[src/rtl/uart_pkg.sv]
// rtl/uart_pkg.sv - shared UART constants, state encoding and sizing helpers.
package uart_pkg;

  typedef enum logic [1:0] {
    IDLE  = 2'd0,
    START = 2'd1,
    DATA  = 2'd2,
    STOP  = 2'd3
  } uart_state_t;

  localparam int CLK_FREQ = 100_000_000;
  localparam int BAUD     = 9600;

  // Rounded to nearest so the bit period error stays under half a clock.
  localparam int DEFAULT_CLKS_PER_BIT = (CLK_FREQ + BAUD / 2) / BAUD;

  function automatic int cnt_width(input int n);
    return (n <= 1) ? 1 : $clog2(n);
  endfunction

endpackage

[src/rtl/uart_tx_if.sv]
// rtl/uart_tx_if.sv - character handshake and serial line between upstream FSM and transmitter.
interface uart_tx_if #(
  parameter int N = 8
);

  logic         enable;
  logic [N-1:0] bus;
  logic         busy;
  logic         tx;

  modport master (
    output enable,
    output bus,
    input  busy,
    input  tx
  );

  modport slave (
    input  enable,
    input  bus,
    output busy,
    output tx
  );

endinterface

[src/rtl/uart_baud_counter.sv]
// rtl/uart_baud_counter.sv - bit-period counter, pulses tick on the last cycle of each cell.
module uart_baud_counter
  import uart_pkg::*;
#(
  parameter int CLKS_PER_BIT = DEFAULT_CLKS_PER_BIT
) (
  input  logic clk,
  input  logic reset,
  input  logic clear,
  output logic tick
);

  localparam int CW = cnt_width(CLKS_PER_BIT);
  localparam logic [CW-1:0] TERMINAL = CW'(CLKS_PER_BIT - 1);

  logic [CW-1:0] r_count;

  always_ff @(posedge clk or posedge reset) begin
    if (reset) begin
      r_count <= '0;
    end else if (clear || tick) begin
      r_count <= '0;
    end else begin
      r_count <= r_count + CW'(1);
    end
  end

  assign tick = (r_count == TERMINAL);

endmodule

[src/rtl/uart_tx.sv]
// rtl/uart_tx.sv - 8N1 serial transmitter, LSB first, busy held for the whole frame.
module uart_tx
  import uart_pkg::*;
#(
  parameter int N            = 8,
  parameter int CLKS_PER_BIT = DEFAULT_CLKS_PER_BIT
) (
  input  logic     clk,
  input  logic     reset,
  uart_tx_if.slave tx_if
);

  localparam int IW = cnt_width(N);
  localparam logic [IW-1:0] LAST_BIT = IW'(N - 1);

  uart_state_t   r_state;
  uart_state_t   w_state_next;
  logic [N-1:0]  r_shift;
  logic [N-1:0]  w_shift_next;
  logic [IW-1:0] r_bit_idx;
  logic [IW-1:0] w_bit_idx_next;
  logic          r_tx;
  logic          w_tx_next;
  logic          r_busy;
  logic          w_busy_next;
  logic          w_tick;
  logic          w_clear;

  // Holding the counter cleared in IDLE aligns every cell to the acceptance edge.
  assign w_clear = (r_state == IDLE);

  uart_baud_counter #(
    .CLKS_PER_BIT(CLKS_PER_BIT)
  ) u_baud (
    .clk  (clk),
    .reset(reset),
    .clear(w_clear),
    .tick (w_tick)
  );

  always_ff @(posedge clk or posedge reset) begin
    if (reset) begin
      r_state   <= IDLE;
      r_shift   <= '0;
      r_bit_idx <= '0;
      r_tx      <= 1'b1;
      r_busy    <= 1'b0;
    end else begin
      r_state   <= w_state_next;
      r_shift   <= w_shift_next;
      r_bit_idx <= w_bit_idx_next;
      r_tx      <= w_tx_next;
      r_busy    <= w_busy_next;
    end
  end

  always_comb begin
    w_state_next   = r_state;
    w_shift_next   = r_shift;
    w_bit_idx_next = r_bit_idx;
    w_tx_next      = r_tx;
    w_busy_next    = r_busy;

    case (r_state)
      IDLE: begin
        w_tx_next   = 1'b1;
        w_busy_next = 1'b0;
        if (tx_if.enable) begin
          w_shift_next = tx_if.bus;
          w_state_next = START;
          w_busy_next  = 1'b1;
          w_tx_next    = 1'b0;
        end
      end
      START: begin
        if (w_tick) begin
          w_state_next   = DATA;
          w_bit_idx_next = '0;
          w_tx_next      = r_shift[0];
        end
      end
      DATA: begin
        if (w_tick) begin
          if (r_bit_idx == LAST_BIT) begin
            w_state_next = STOP;
            w_tx_next    = 1'b1;
          end else begin
            // Next bit is shift[1] now, which becomes shift[0] after this shift.
            w_shift_next   = r_shift >> 1;
            w_bit_idx_next = r_bit_idx + IW'(1);
            w_tx_next      = r_shift[1];
          end
        end
      end
      STOP: begin
        if (w_tick) begin
          w_state_next = IDLE;
          w_busy_next  = 1'b0;
          w_tx_next    = 1'b1;
        end
      end
      default: begin
        w_state_next = IDLE;
        w_busy_next  = 1'b0;
        w_tx_next    = 1'b1;
      end
    endcase
  end

  assign tx_if.busy = r_busy;
  assign tx_if.tx   = r_tx;

endmodule

[src/flat_wrapper.sv]
// flat-port wrapper written by rule: the top's interface ports become plain ports
module uart_tx_flat import uart_pkg::*;
#(
  parameter int N            = 8,
  parameter int CLKS_PER_BIT = DEFAULT_CLKS_PER_BIT
)
  (clk, reset, tx_if_enable, tx_if_bus, tx_if_busy, tx_if_tx);
  uart_tx_if #(.N(N)) tx_if_i ();
  input  logic clk;
  input  logic reset;
  input wire logic [$bits(tx_if_i.enable)-1:0] tx_if_enable;
  input wire logic [$bits(tx_if_i.bus)-1:0] tx_if_bus;
  output wire logic [$bits(tx_if_i.busy)-1:0] tx_if_busy;
  output wire logic [$bits(tx_if_i.tx)-1:0] tx_if_tx;
  assign tx_if_i.enable = tx_if_enable;
  assign tx_if_i.bus = tx_if_bus;
  assign tx_if_busy = tx_if_i.busy;
  assign tx_if_tx = tx_if_i.tx;
  uart_tx #(.N(N), .CLKS_PER_BIT(CLKS_PER_BIT)) u_core (.clk(clk), .reset(reset), .tx_if(tx_if_i));
endmodule
[config.mk]
export PLATFORM = ihp-sg13g2
export DESIGN_NAME = uart_tx_flat
export DESIGN_NICKNAME = d
export VERILOG_FILES = /design/src/rtl/uart_pkg.sv /design/src/rtl/uart_tx_if.sv /design/src/rtl/uart_baud_counter.sv /design/src/rtl/uart_tx.sv /design/src/flat_wrapper.sv
export SDC_FILE = /design/constraint.sdc
export NUM_CORES = 1
export LEC_CHECK = 0
export ABC_CLOCK_PERIOD_IN_PS = 2400
export BUFFER_PORTS_ARGS = -buffer_cell sg13g2_buf_4
export CAP_MARGIN = 40
export CORE_MARGIN = 20
export CORE_UTILIZATION = 60
export DETAILED_ROUTE_END_ITERATION = 8
export GPL_TIMING_DRIVEN = 1
export PLACE_DENSITY = 0.85
export SYNTH_ARGS = -nofsm -noshare
export SYNTH_HDL_FRONTEND = slang
export SYNTH_SLANG_ARGS = --single-unit
[constraint.sdc]
create_clock -name clk -period 2.4 [get_ports clk]
set_input_delay 0.48 -clock clk [delete_from_list [all_inputs] [get_ports clk]]
set_output_delay 0.48 -clock clk [all_outputs]
set_load 0.01 [all_outputs]
==> results of run 1 <==
[flip-flops by register name, summed over array words and instances (netlist names)]
| name | count |
|---|---|
| u_core.tx_if.busy | 1 |
| u_core.u_baud.r_count | 14 |
| u_core.r_state | 2 |
| u_core.tx_if.tx | 1 |
| u_core.r_shift | 8 |
| u_core.r_bit_idx | 3 |
[power breakdown]
group / switching (mW) / internal [mW] / total, mW
Clock: 0.119 / 0.141 / 0.260
Sequential: 0.000283 / 0.642 / 0.642
Combinational: 0.00979 / 0.0124 / 0.0222
Total: 0.129 / 0.795 / 0.924
[logic make-up after synthesis]
kind of cell,Yosys count,synth area share
buf+inv,19,0.0621
simple gates,92,0.301
flops,29,0.450
xor+xnor,11,0.0506
compound gates,29,0.0903
mux,8,0.0460
[layer usage]
metal | track usage | up-vias | wire length (um)
Metal4 | 0 | 2 | 345
Metal5 | 0 | - | 16
Metal1 | - | 739 | -
Metal2 | 0.172 | 657 | 2850
Metal3 | 0.0840 | 70 | 2090
[through the flow]
| step | hold WS, ns | total power, mW |
|---|---|---|
| floorplan | 0.285 | 0.658 |
| global placement | 0.303 | 0.670 |
| detailed placement | 0.314 | 0.671 |
| CTS | 0.327 | 0.931 |
| global route | 0.336 | 0.952 |
| finish | 0.323 | 0.924 |
[layout make-up]
type,instances,area [um^2]
multi-input cells,140,1540
clock buffers,9,131
inverters,7,38.1
flip-flops and latches,29,1420
repair buffers,27,283
clock inverters,3,16.3
fillers,230,1470
[synthesized netlist by cell type]
master	n
and3_1	1
or4_1	1
dfrbpq_1	29
mux2_1	8
or3_1	11
nor4_2	6
nor4_1	7
nand3b_1	1
buf_1	2
nor3_2	2
a22oi_1	1
buf_8	1
and2_1	2
a21oi_1	16
a21o_1	1
nand3_1	8
and4_1	1
nand4_1	5
nor2b_2	1
o21ai_1	8
buf_4	7
xnor2_1	8
inv_1	7
nand2_1	16
nor2_1	17
nor2b_1	9
buf_2	2
xor2_1	3
or2_1	4
a221oi_1	3
[worst min-delay path, delay by kind of cell, from the launching register on]
| family | cells | cell delay (ns) |
|---|---|---|
| flops | 1 | 0.19 |
| xor+xnor | 1 | 0.08 |
| simple gates | 1 | 0.03 |
[how the worst max path moves through the flow]
| stage | slack (ns) | cells past startpoint | endpoint |
|---|---|---|---|
| 2_1_floorplan | 1.14 | 6 | u_core.r_shift[0]$_DFFE_PP0P_ |
| 3_3_place_gp | 0.84 | 7 | u_core.r_shift[5]$_DFFE_PP0P_ |
| 3_5_place_dp | 0.81 | 7 | u_core.r_shift[6]$_DFFE_PP0P_ |
| 4_1_cts | 0.85 | 6 | u_core.u_baud.r_count[11]$_DFF_PP0_ |
| 5_1_grt | 0.74 | 6 | u_core.u_baud.r_count[11]$_DFF_PP0_ |
| 6_report | 0.86 | 6 | u_core.u_baud.r_count[11]$_DFF_PP0_ |
==> results.tsv, run 1 <==
stage	metric	value	unit
clock_network	CTS Sinks	29	
floorplan	I/O pin cnt	13	
timing	fmax	649	MHz
clock_network	clock latency on the worst-skew pair	0.21	ns
layout	top library cells by usage in the layout, fill and taps aside	dfrbpq_1 (29), buf_4 (21), nor2_1 (17)	
setup_path	reg-to-reg critical path endpoint	u_core.u_baud.r_count[11]$_DFF_PP0_	
drt	antenna-violating nets left	0	
drt	vias per cell	6.83	
power	Pwr Density	270	nW/um^2
drt	DRT Wirelength	5300	um
global_route	maximum number of pins on one net before global-route repair	9	
clock_network	post-cts hold buffer count	0	
synthesis	synth warn	1	
timing	final critical path time including I/O delays and setup	1.54	ns
layout	Final Net Count	225	
place	worst setup timing slack at the placement stage	0.815	ns
drt	routed length per placed instance	24.6	um
place	total placed cells including tap cells	203	
layout	summed area of non-filler cells in the final layout	3430	um^2
global_route	vias in the first global route	1397	
floorplan	die area	12700	um^2
hold_path	Worst Hold Launch	u_core.u_baud.r_count[13]$_DFF_PP0_	
floorplan	core footprint	4900	um^2
synthesis	synth unique cells	30	
timing	final number of max-transition violations	0	
floorplan	floorplan die width	113	um
layout	Syn-to-layout area delta	8.63	%
place	GP Congestion	0.453	
synthesis	combined area of all synthesized cells	3160	um^2
clock_network	post-CTS setup buffer count	0	
setup_path	origin of the critical flop-to-flop path	u_core.u_baud.r_count[2]$_DFF_PP0_	
timing	Hold Fails Final Rpt	0	
hold_path	Hold Path Sink	u_core.u_baud.r_count[13]$_DFF_PP0_	
setup_path	Crit path largest cell delay	0.32	ns
floorplan	floorplan row count	18	
setup_path	Critical Path AT	1.63	ns
timing	Slew @ Worst Pin	0.372	ns
setup_path	data required time at the worst endpoint	2.49	ns
synthesis	mean instance size in the synthesized netlist	16.8	um^2
clock_network	# H-tree levels	3	
floorplan	inserted tap cell count	0	
outcome	outcome	completed	
run	max_cap viols	0	
setup_path	sort of element at the start of the critical path	register	
setup_path	chain of cells forming the critical path	nor4_2 > nand3_1 > o21ai_1 > buf_1 > buf_1 > a21oi_1	
setup_path	worst setup path category	register to register	
timing	setup repair after global routing missed its margin	no	
global_route	combined global-route utilization of all metal layers	0.0611	
timing	final worst clock skew	0.00467	ns
timing	sum of negative setup slack	0	ns
power	leakage power	110	nW
layout	leading cell type in the layout, fill and taps excluded	dfrbpq_1	
clock_network	CTS root buffer	buf_4	
setup_path	Worst path most repeated cell	buf_1	
setup_path	crit path capture type	register	
layout	share of post-route cells with drive strength above 1	0.140	
synthesis	number of nets in the synthesized netlist	199	
setup_path	number of buffer and inverter stages on the critical path	2	
timing	number of failing setup endpoints in the final timing report	0	
layout	fin util	0.700	
setup_path	R2R Setup Slk	0.86	ns
setup_path	kind of cell adding the most delay to the critical path	simple AND/OR/NAND/NOR gates	
clock_network	CTS tree	done	
synthesis	Yosys reg bits	29	
floorplan	Die Span Y	113	um
synthesis	cell type with the highest aggregate area in the netlist	dfrbpq_1	
global_route	wire length of the first global-routing pass	8290	um
hold_path	worst min path class	register to register	
clock_network	CTS Buf Count	9	
hold_path	Worst Hold Depth	2	
drt	final routed DRC violation total	0	
drt	number of search-and-repair iterations in the first detailed-routing pass	4	
drt	number of DRC markers in iteration 0	87	
synthesis	main area contributors after synthesis	dfrbpq_1 (45%), a21oi_1 (4.6%), mux2_1 (4.6%), or3_1 (4.4%), nor4_2 (4.1%)	
place	area after detailed placement	3280	um^2
setup_path	worst-path cell with the longest stage delay	o21ai_1	
power	Peak supply drop	3.01	mV
clock_network	maximum number of buffers from clock root to sink	2	
synthesis	proportion of netlist area held by the largest area contributor	0.450	
layout	Ant. Diodes	0	
global_route	global route total overflow	0	
synthesis	sequential area share after synthesis	0.450	
place	total half-perimeter wirelength after legalization and detailed placement	4030	um
setup_path	worst-case reg-to-reg path depth	6	
timing	pins over their fanout limit	0	
setup_path	Max Fanout on Critical Path	7	
timing	slew margin rel.	0.852	
timing	post-layout worst setup margin	0.860	ns
timing	period utilization	0.642	
global_route	initial antenna violation count	0	
layout	post-layout instance count excluding filler cells	215	
drt	DR vias	1468	
setup_path	CP startpoint	u_core.u_baud.r_count[2]$_DFF_PP0_	
synthesis	synthesized netlist cell count	188	
place	count of input and output buffers	12	
clock_network	clock edge transition at the registers on the reported setup and hold paths	0.04	ns
clock_network	count of cells resized by post-cts repair	0	
floorplan	starting density of the core	0.644	
(Power assumes the default switching activity.)
==> run 2, diff against run 1 <==
--- a/config.mk
+++ b/config.mk
@@ -5,14 +5,14 @@
 export SDC_FILE = /design/constraint.sdc
 export NUM_CORES = 1
 export LEC_CHECK = 0
-export ABC_CLOCK_PERIOD_IN_PS = 2400
+export ABC_CLOCK_PERIOD_IN_PS = 1400
 export BUFFER_PORTS_ARGS = -buffer_cell sg13g2_buf_4
 export CAP_MARGIN = 40
 export CORE_MARGIN = 20
-export CORE_UTILIZATION = 60
+export CORE_UTILIZATION = 54
 export DETAILED_ROUTE_END_ITERATION = 8
 export GPL_TIMING_DRIVEN = 1
-export PLACE_DENSITY = 0.85
+export PLACE_DENSITY = 0.81
 export SYNTH_ARGS = -nofsm -noshare
 export SYNTH_HDL_FRONTEND = slang
 export SYNTH_SLANG_ARGS = --single-unit
==> constraint.sdc (replaced) <==
create_clock -name clk -period 1.4 [get_ports clk]
set_input_delay 0.28 -clock clk [delete_from_list [all_inputs] [get_ports clk]]
set_output_delay 0.28 -clock clk [all_outputs]
set_load 0.01 [all_outputs]
==> results.tsv, run 2 (synthesis gave the netlist of run 1 again) <==
stage	metric	value	unit	change
clock_network	CTS Buf Count	9		unchanged
drt	number of DRC markers in iteration 0	119		was 87
outcome	outcome	completed		unchanged
drt	number of search-and-repair iterations in the first detailed-routing pass	4		unchanged
layout	leading registers by flop count	u_core.u_baud.r_count x14, u_core.r_shift x8, u_core.r_bit_idx x3		unchanged
floorplan	starting density of the core	0.579		was 0.644
timing	sum of negative setup slack	0	ns	unchanged
setup_path	worst-case reg-to-reg path depth	6		unchanged
global_route	maximum number of pins on one net before global-route repair	9		unchanged
floorplan	inserted tap cell count	0		unchanged
layout	top library cells by usage in the layout, fill and taps aside	dfrbpq_1 (29), buf_4 (21), buf_1 (19)		was dfrbpq_1 (29), buf_4 (21), nor2_1 (17)
setup_path	number of buffer and inverter stages on the critical path	2		unchanged
drt	vias per cell	6.65		was 6.83
setup_path	crit path capture type	register		unchanged
setup_path	origin of the critical flop-to-flop path	u_core.r_state[1]$_DFFE_PP0P_		was u_core.u_baud.r_count[2]$_DFF_PP0_
setup_path	worst-path cell with the longest stage delay	dfrbpq_1		was o21ai_1
clock_network	post-CTS setup buffer count	0		unchanged
hold_path	Worst Hold Launch	tx_if_enable		was u_core.u_baud.r_count[13]$_DFF_PP0_
setup_path	worst setup path category	register to register		unchanged
setup_path	Critical Path AT	1.41	ns	was 1.63 ns
floorplan	core footprint	5450	um^2	was 4900 um^2
layout	area of all sequential standard cells	1420	um^2	unchanged
power	leakage power	136	nW	was 110 nW
clock_network	count of cells resized by post-cts repair	0		unchanged
layout	Ant. Diodes	0		unchanged
floorplan	I/O pin cnt	13		unchanged
timing	Hold Fails Final Rpt	0		unchanged
setup_path	data required time at the worst endpoint	1.50	ns	was 2.49 ns
layout	filler instances	291		was 230
power	power consumption	1.58	mW	was 0.924 mW
setup_path	Crit path largest cell delay	0.25	ns	was 0.32 ns
timing	setup repair after global routing missed its margin	no		unchanged
place	total half-perimeter wirelength after legalization and detailed placement	4220	um	was 4030 um
layout	area of the multi-input gates	1540	um^2	unchanged
layout	Final Net Count	231		was 225
clock_network	maximum number of buffers from clock root to sink	2		unchanged
place	area after detailed placement	3330	um^2	was 3280 um^2
layout	post-layout instance count excluding filler cells	221		was 215
layout	summed area of non-filler cells in the final layout	3470	um^2	was 3430 um^2
layout	share of post-route cells with drive strength above 1	0.145		was 0.140
timing	final worst clock skew	0.00683	ns	was 0.00467 ns
drt	routed length per placed instance	24.9	um	was 24.6 um
setup_path	sort of element at the start of the critical path	register		unchanged
clock_network	CTS tree	done		unchanged
setup_path	reg-to-reg critical path endpoint	u_core.r_shift[2]$_DFFE_PP0P_		was u_core.u_baud.r_count[11]$_DFF_PP0_
setup_path	R2R Setup Slk	0.09	ns	was 0.86 ns
drt	final routed DRC violation total	0		unchanged
global_route	vias in the first global route	1439		was 1397
clock_network	CTS root buffer	buf_4		unchanged
clock_network	post-cts hold buffer count	0		unchanged
place	count of input and output buffers	12		unchanged
floorplan	die area	13600	um^2	was 12700 um^2
setup_path	chain of cells forming the critical path	buf_1 > or2_1 > nand3_1 > buf_1 > mux2_1 > or3_1		was nor4_2 > nand3_1 > o21ai_1 > buf_1 > buf_1 > a21oi_1
timing	Slew @ Worst Pin	0.347	ns	was 0.372 ns
layout	largest register by flop count	u_core.u_baud.r_count		unchanged
timing	post-layout worst setup margin	0.0892	ns	was 0.860 ns
drt	DRT Wirelength	5510	um	was 5300 um
global_route	combined global-route utilization of all metal layers	0.0600		was 0.0611
global_route	global route total overflow	0		unchanged
place	worst setup timing slack at the placement stage	0.124	ns	was 0.815 ns
clock_network	CTS Sinks	29		unchanged
timing	final number of max-transition violations	0		unchanged
timing	final critical path time including I/O delays and setup	1.31	ns	was 1.54 ns
timing	number of failing setup endpoints in the final timing report	0		unchanged
power	Peak supply drop	12.5	mV	was 3.01 mV
hold_path	worst min path class	input pin to register		was register to register
layout	leading cell type in the layout, fill and taps excluded	dfrbpq_1		unchanged
setup_path	Max Fanout on Critical Path	8		was 7
timing	slew margin rel.	0.862		was 0.852
global_route	wire length of the first global-routing pass	8850	um	was 8290 um
timing	period utilization	0.936		was 0.642
hold_path	Hold Path Sink	u_core.tx_if.busy$_DFFE_PP0P_		was u_core.u_baud.r_count[13]$_DFF_PP0_
drt	DR vias	1469		was 1468
floorplan	Die Span Y	116	um	was 113 um
setup_path	kind of cell adding the most delay to the critical path	simple AND/OR/NAND/NOR gates		unchanged
layout	max FFs per register	14		unchanged
floorplan	floorplan row count	19		was 18
run	max_cap viols	0		unchanged
hold_path	Worst Hold Depth	3		was 2
layout	Syn-to-layout area delta	10.1	%	was 8.63%
floorplan	floorplan die width	116	um	was 113 um
place	GP Congestion	0.489		was 0.453
drt	antenna-violating nets left	0		unchanged
clock_network	# H-tree levels	3		unchanged
setup_path	Worst path most repeated cell	buf_1		unchanged
place	total placed cells including tap cells	209		was 203
timing	pins over their fanout limit	0		unchanged
global_route	initial antenna violation count	0		unchanged
clock_network	clock edge transition at the registers on the reported setup and hold paths	0.04	ns	about the same
power	Pwr Density	455	nW/um^2	was 270 nW/um^2
timing	fmax	763	MHz	was 649 MHz
clock_network	clock latency on the worst-skew pair	0.22	ns	was 0.21 ns
run 2: where the power goes:
part	switching (mW)	internal, mW
combinational	0.0181	0.0212
clock	0.200	0.241
sequential	0.000447	1.10
run 2: layout make-up:
class / count / share of cell area
repair buffers: 33 / 0.0950
clock buffers: 9 / 0.0376
flip-flops and latches: 29 / 0.409
inverters: 7 / 0.0110
clock inverters: 3 / 0.00470
multi-input cells: 140 / 0.443
run 2: through the flow:
step | hold slack, ns | utilization
2_1_floorplan | 0.285 | -
3_3_place_gp | 0.309 | 0.611
3_5_place_dp | 0.312 | 0.611
4_1_cts | 0.276 | 0.638
5_1_grt | 0.271 | 0.638
6_report | 0.292 | 0.638
run 2: how the worst max path moves through the flow:
stage,start,end,cells past startpoint
final,u_core.r_state[1]$_DFFE_PP0P_,u_core.r_shift[2]$_DFFE_PP0P_,6
after global routing,u_core.u_baud.r_count[2]$_DFF_PP0_,u_core.r_bit_idx[1]$_DFFE_PP0P_,5
after CTS,u_core.r_state[1]$_DFFE_PP0P_,u_core.r_shift[2]$_DFFE_PP0P_,6
after detailed placement,u_core.r_state[1]$_DFFE_PP0P_,u_core.r_shift[2]$_DFFE_PP0P_,6
after global placement,tx_if_enable,u_core.r_shift[6]$_DFFE_PP0P_,6
after floorplan,u_core.r_state[1]$_DFFE_PP0P_,u_core.r_shift[0]$_DFFE_PP0P_,7
run 2: worst reg2reg max path, stage by stage, from the launching register on:
cell	delay, ns
dfrbpq_1	0.25
buf_1	0.14
or2_1	0.09
nand3_1	0.14
buf_1	0.22
mux2_1	0.18
or3_1	0.16
run 2: per-layer routing:
| metal | wire length, um | track usage | up-vias | share of wire |
|---|---|---|---|---|
| Metal4 | 240 | 0.00314 | 0 | 0.044 |
| Metal2 | 3140 | 0.166 | 679 | 0.57 |
| Metal3 | 2120 | 0.0825 | 38 | 0.39 |
| Metal5 | 0 | 0 | - | 0 |
| Metal1 | - | - | 752 | - |
==> run 3, diff against run 2 <==
--- a/config.mk
+++ b/config.mk
@@ -13,6 +13,7 @@
 export DETAILED_ROUTE_END_ITERATION = 8
 export GPL_TIMING_DRIVEN = 1
 export PLACE_DENSITY = 0.81
+export REMOVE_ABC_BUFFERS = 1
 export SYNTH_ARGS = -nofsm -noshare
 export SYNTH_HDL_FRONTEND = slang
 export SYNTH_SLANG_ARGS = --single-unit
==> results.tsv, run 3 (synthesis gave the netlist of run 1 again) <==
stage	metric	value	unit	change
outcome	outcome	completed		unchanged
place	total half-perimeter wirelength after legalization and detailed placement	3900	um	was 4220 um
setup_path	Critical Path AT	1.37	ns	was 1.41 ns
power	Pwr Density	452	nW/um^2	was 455 nW/um^2
setup_path	kind of cell adding the most delay to the critical path	simple AND/OR/NAND/NOR gates		unchanged
layout	Syn-to-layout area delta	10.5	%	was 10.1%
drt	routed length per placed instance	23.3	um	was 24.9 um
layout	fin util	0.640		was 0.638
setup_path	number of buffer and inverter stages on the critical path	2		unchanged
place	count of input and output buffers	12		unchanged
setup_path	worst-path cell with the longest stage delay	dfrbpq_1		unchanged
setup_path	chain of cells forming the critical path	or2_1 > or3_1 > o21ai_1 > buf_2 > buf_8 > nor2_1		was buf_1 > or2_1 > nand3_1 > buf_1 > mux2_1 > or3_1
floorplan	Die Span Y	116	um	unchanged
power	clock network power share	0.277		was 0.279
timing	final number of max-transition violations	0		unchanged
clock_network	post-cts hold buffer count	0		unchanged
power	Peak supply drop	4.20	mV	was 12.5 mV
drt	number of search-and-repair iterations in the first detailed-routing pass	4		unchanged
setup_path	worst setup path category	register to register		unchanged
global_route	initial antenna violation count	0		unchanged
power	relative contribution of combinational cells to total power	0.024		was 0.025
power	relative contribution of sequential cells to total power	0.699		was 0.696
hold_path	worst min path class	input pin to register		unchanged
drt	number of DRC markers in iteration 0	100		was 119
clock_network	CTS Buf Count	9		unchanged
clock_network	clock edge transition at the registers on the reported setup and hold paths	0.04	ns	about the same
drt	vias per cell	6.40		was 6.65
layout	filler instances	275		was 291
global_route	global route total overflow	0		unchanged
timing	pins over their fanout limit	0		unchanged
clock_network	maximum number of buffers from clock root to sink	2		unchanged
clock_network	CTS tree	done		unchanged
floorplan	die area	13600	um^2	unchanged
power	internal power contribution	1.36	mW	about the same
layout	area of all sequential standard cells	1420	um^2	unchanged
power	P_sw	0.213	mW	was 0.218 mW
layout	leading registers by flop count	u_core.u_baud.r_count x14, u_core.r_shift x8, u_core.r_bit_idx x3		unchanged
setup_path	Crit path largest cell delay	0.23	ns	was 0.25 ns
timing	setup repair after global routing missed its margin	no		unchanged
layout	summed area of non-filler cells in the final layout	3490	um^2	was 3470 um^2
clock_network	count of cells resized by post-cts repair	0		unchanged
setup_path	crit path capture type	register		unchanged
setup_path	sort of element at the start of the critical path	register		unchanged
layout	share of post-route cells with drive strength above 1	0.156		was 0.145
run	max_cap viols	0		unchanged
drt	DR vias	1396		was 1469
layout	Final Net Count	228		was 231
floorplan	I/O pin cnt	13		unchanged
drt	antenna-violating nets left	0		unchanged
clock_network	CTS Sinks	29		unchanged
timing	fmax	789	MHz	was 763 MHz
timing	final worst clock skew	0.00493	ns	was 0.00683 ns
power	leakage power	141	nW	was 136 nW
setup_path	Max Fanout on Critical Path	8		unchanged
layout	post-layout instance count excluding filler cells	218		was 221
place	area after detailed placement	3340	um^2	was 3330 um^2
layout	largest register by flop count	u_core.u_baud.r_count		unchanged
place	GP Congestion	0.505		was 0.489
place	total placed cells including tap cells	206		was 209
global_route	wire length of the first global-routing pass	8680	um	was 8850 um
floorplan	floorplan die width	116	um	unchanged
floorplan	floorplan row count	19		unchanged
timing	sum of negative setup slack	0	ns	unchanged
layout	top library cells by usage in the layout, fill and taps aside	dfrbpq_1 (29), buf_4 (21), nor2_1 (17)		was dfrbpq_1 (29), buf_4 (21), buf_1 (19)
timing	number of failing setup endpoints in the final timing report	0		unchanged
drt	DRT Wirelength	5090	um	was 5510 um
layout	max FFs per register	14		unchanged
timing	Hold Fails Final Rpt	0		unchanged
clock_network	clock latency on the worst-skew pair	0.22	ns	about the same
global_route	vias in the first global route	1466		was 1439
layout	area of the multi-input gates	1540	um^2	unchanged
floorplan	core footprint	5450	um^2	unchanged
global_route	maximum number of pins on one net before global-route repair	9		unchanged
clock_network	# H-tree levels	3		unchanged
floorplan	inserted tap cell count	0		unchanged
layout	Ant. Diodes	0		unchanged
clock_network	post-CTS setup buffer count	0		unchanged
timing	slew margin rel.	0.845		was 0.862
drt	final routed DRC violation total	0		unchanged
timing	Slew @ Worst Pin	0.390	ns	was 0.347 ns
setup_path	data required time at the worst endpoint	1.50	ns	about the same
global_route	combined global-route utilization of all metal layers	0.0567		was 0.0600
floorplan	starting density of the core	0.579		unchanged
layout	leading cell type in the layout, fill and taps excluded	dfrbpq_1		unchanged
power	Net Sw Frac	0.135		was 0.138
timing	final critical path time including I/O delays and setup	1.27	ns	was 1.31 ns
timing	period utilization	0.906		was 0.936
clock_network	CTS root buffer	buf_4		unchanged
run 3: per-layer routing:
layer   track usage  vias to the layer above  wire length, um
Metal2        0.150                      619             2880
Metal1            -                      747                -
Metal3       0.0848                       30             2140
Metal5            0                        -                0
Metal4            0                        0               72
run 3: worst min-delay path, stage by stage:
cell and delay [ns]:
buf_4 0.06, nor2_1 0.06, a221oi_1 0.04
run 3: final timing paths:
| path | from | to | slack, ns | cells past startpoint |
|---|---|---|---|---|
| max | u_core.u_baud.r_count[0]$_DFF_PP0_ | u_core.u_baud.r_count[7]$_DFF_PP0_ | 0.13 | 6 |
| min | tx_if_enable | u_core.tx_if.busy$_DFFE_PP0P_ | 0.27 | 3 |
| max reg2reg | u_core.u_baud.r_count[0]$_DFF_PP0_ | u_core.u_baud.r_count[7]$_DFF_PP0_ | 0.13 | 6 |
| min reg2reg | u_core.tx_if.tx$_DFFE_PP1P_ | u_core.tx_if.tx$_DFFE_PP1P_ | 0.33 | 1 |
| max in group asynchronous | reset | u_core.u_baud.r_count[13]$_DFF_PP0_ | 0.68 | 3 |
| min in group asynchronous | reset | u_core.r_bit_idx[2]$_DFFE_PP0P_ | 0.42 | 2 |
run 3: cell type report:
type,instances,share of cell area
Clock buffer,9,0.0375
Clock inverter,3,0.00469
Inverter,7,0.0109
Multi-Input combinational cell,140,0.441
Sequential cell,29,0.408
Timing Repair Buffer,30,0.0979
run 3: power groups by stage:
stage          clock network [mW]  logic (mW)  registers, mW
3_5_place_dp                    0      0.0382           1.11
2_1_floorplan                   0      0.0148           1.11
3_3_place_gp                    0      0.0373           1.11
5_1_grt                     0.485      0.0420           1.10
4_1_cts                     0.450      0.0384           1.10
6_report                    0.436      0.0378           1.10
run 3: stage by stage:
step | hold WS (ns) | setup WS, ns | power, mW
finish | 0.267 | 0.132 | 1.57
global route | 0.268 | 0.00633 | 1.63
CTS | 0.258 | 0.136 | 1.59
detailed placement | 0.318 | 0.136 | 1.15
global placement | 0.308 | 0.186 | 1.15
floorplan | 0.285 | -0.331 | 1.13
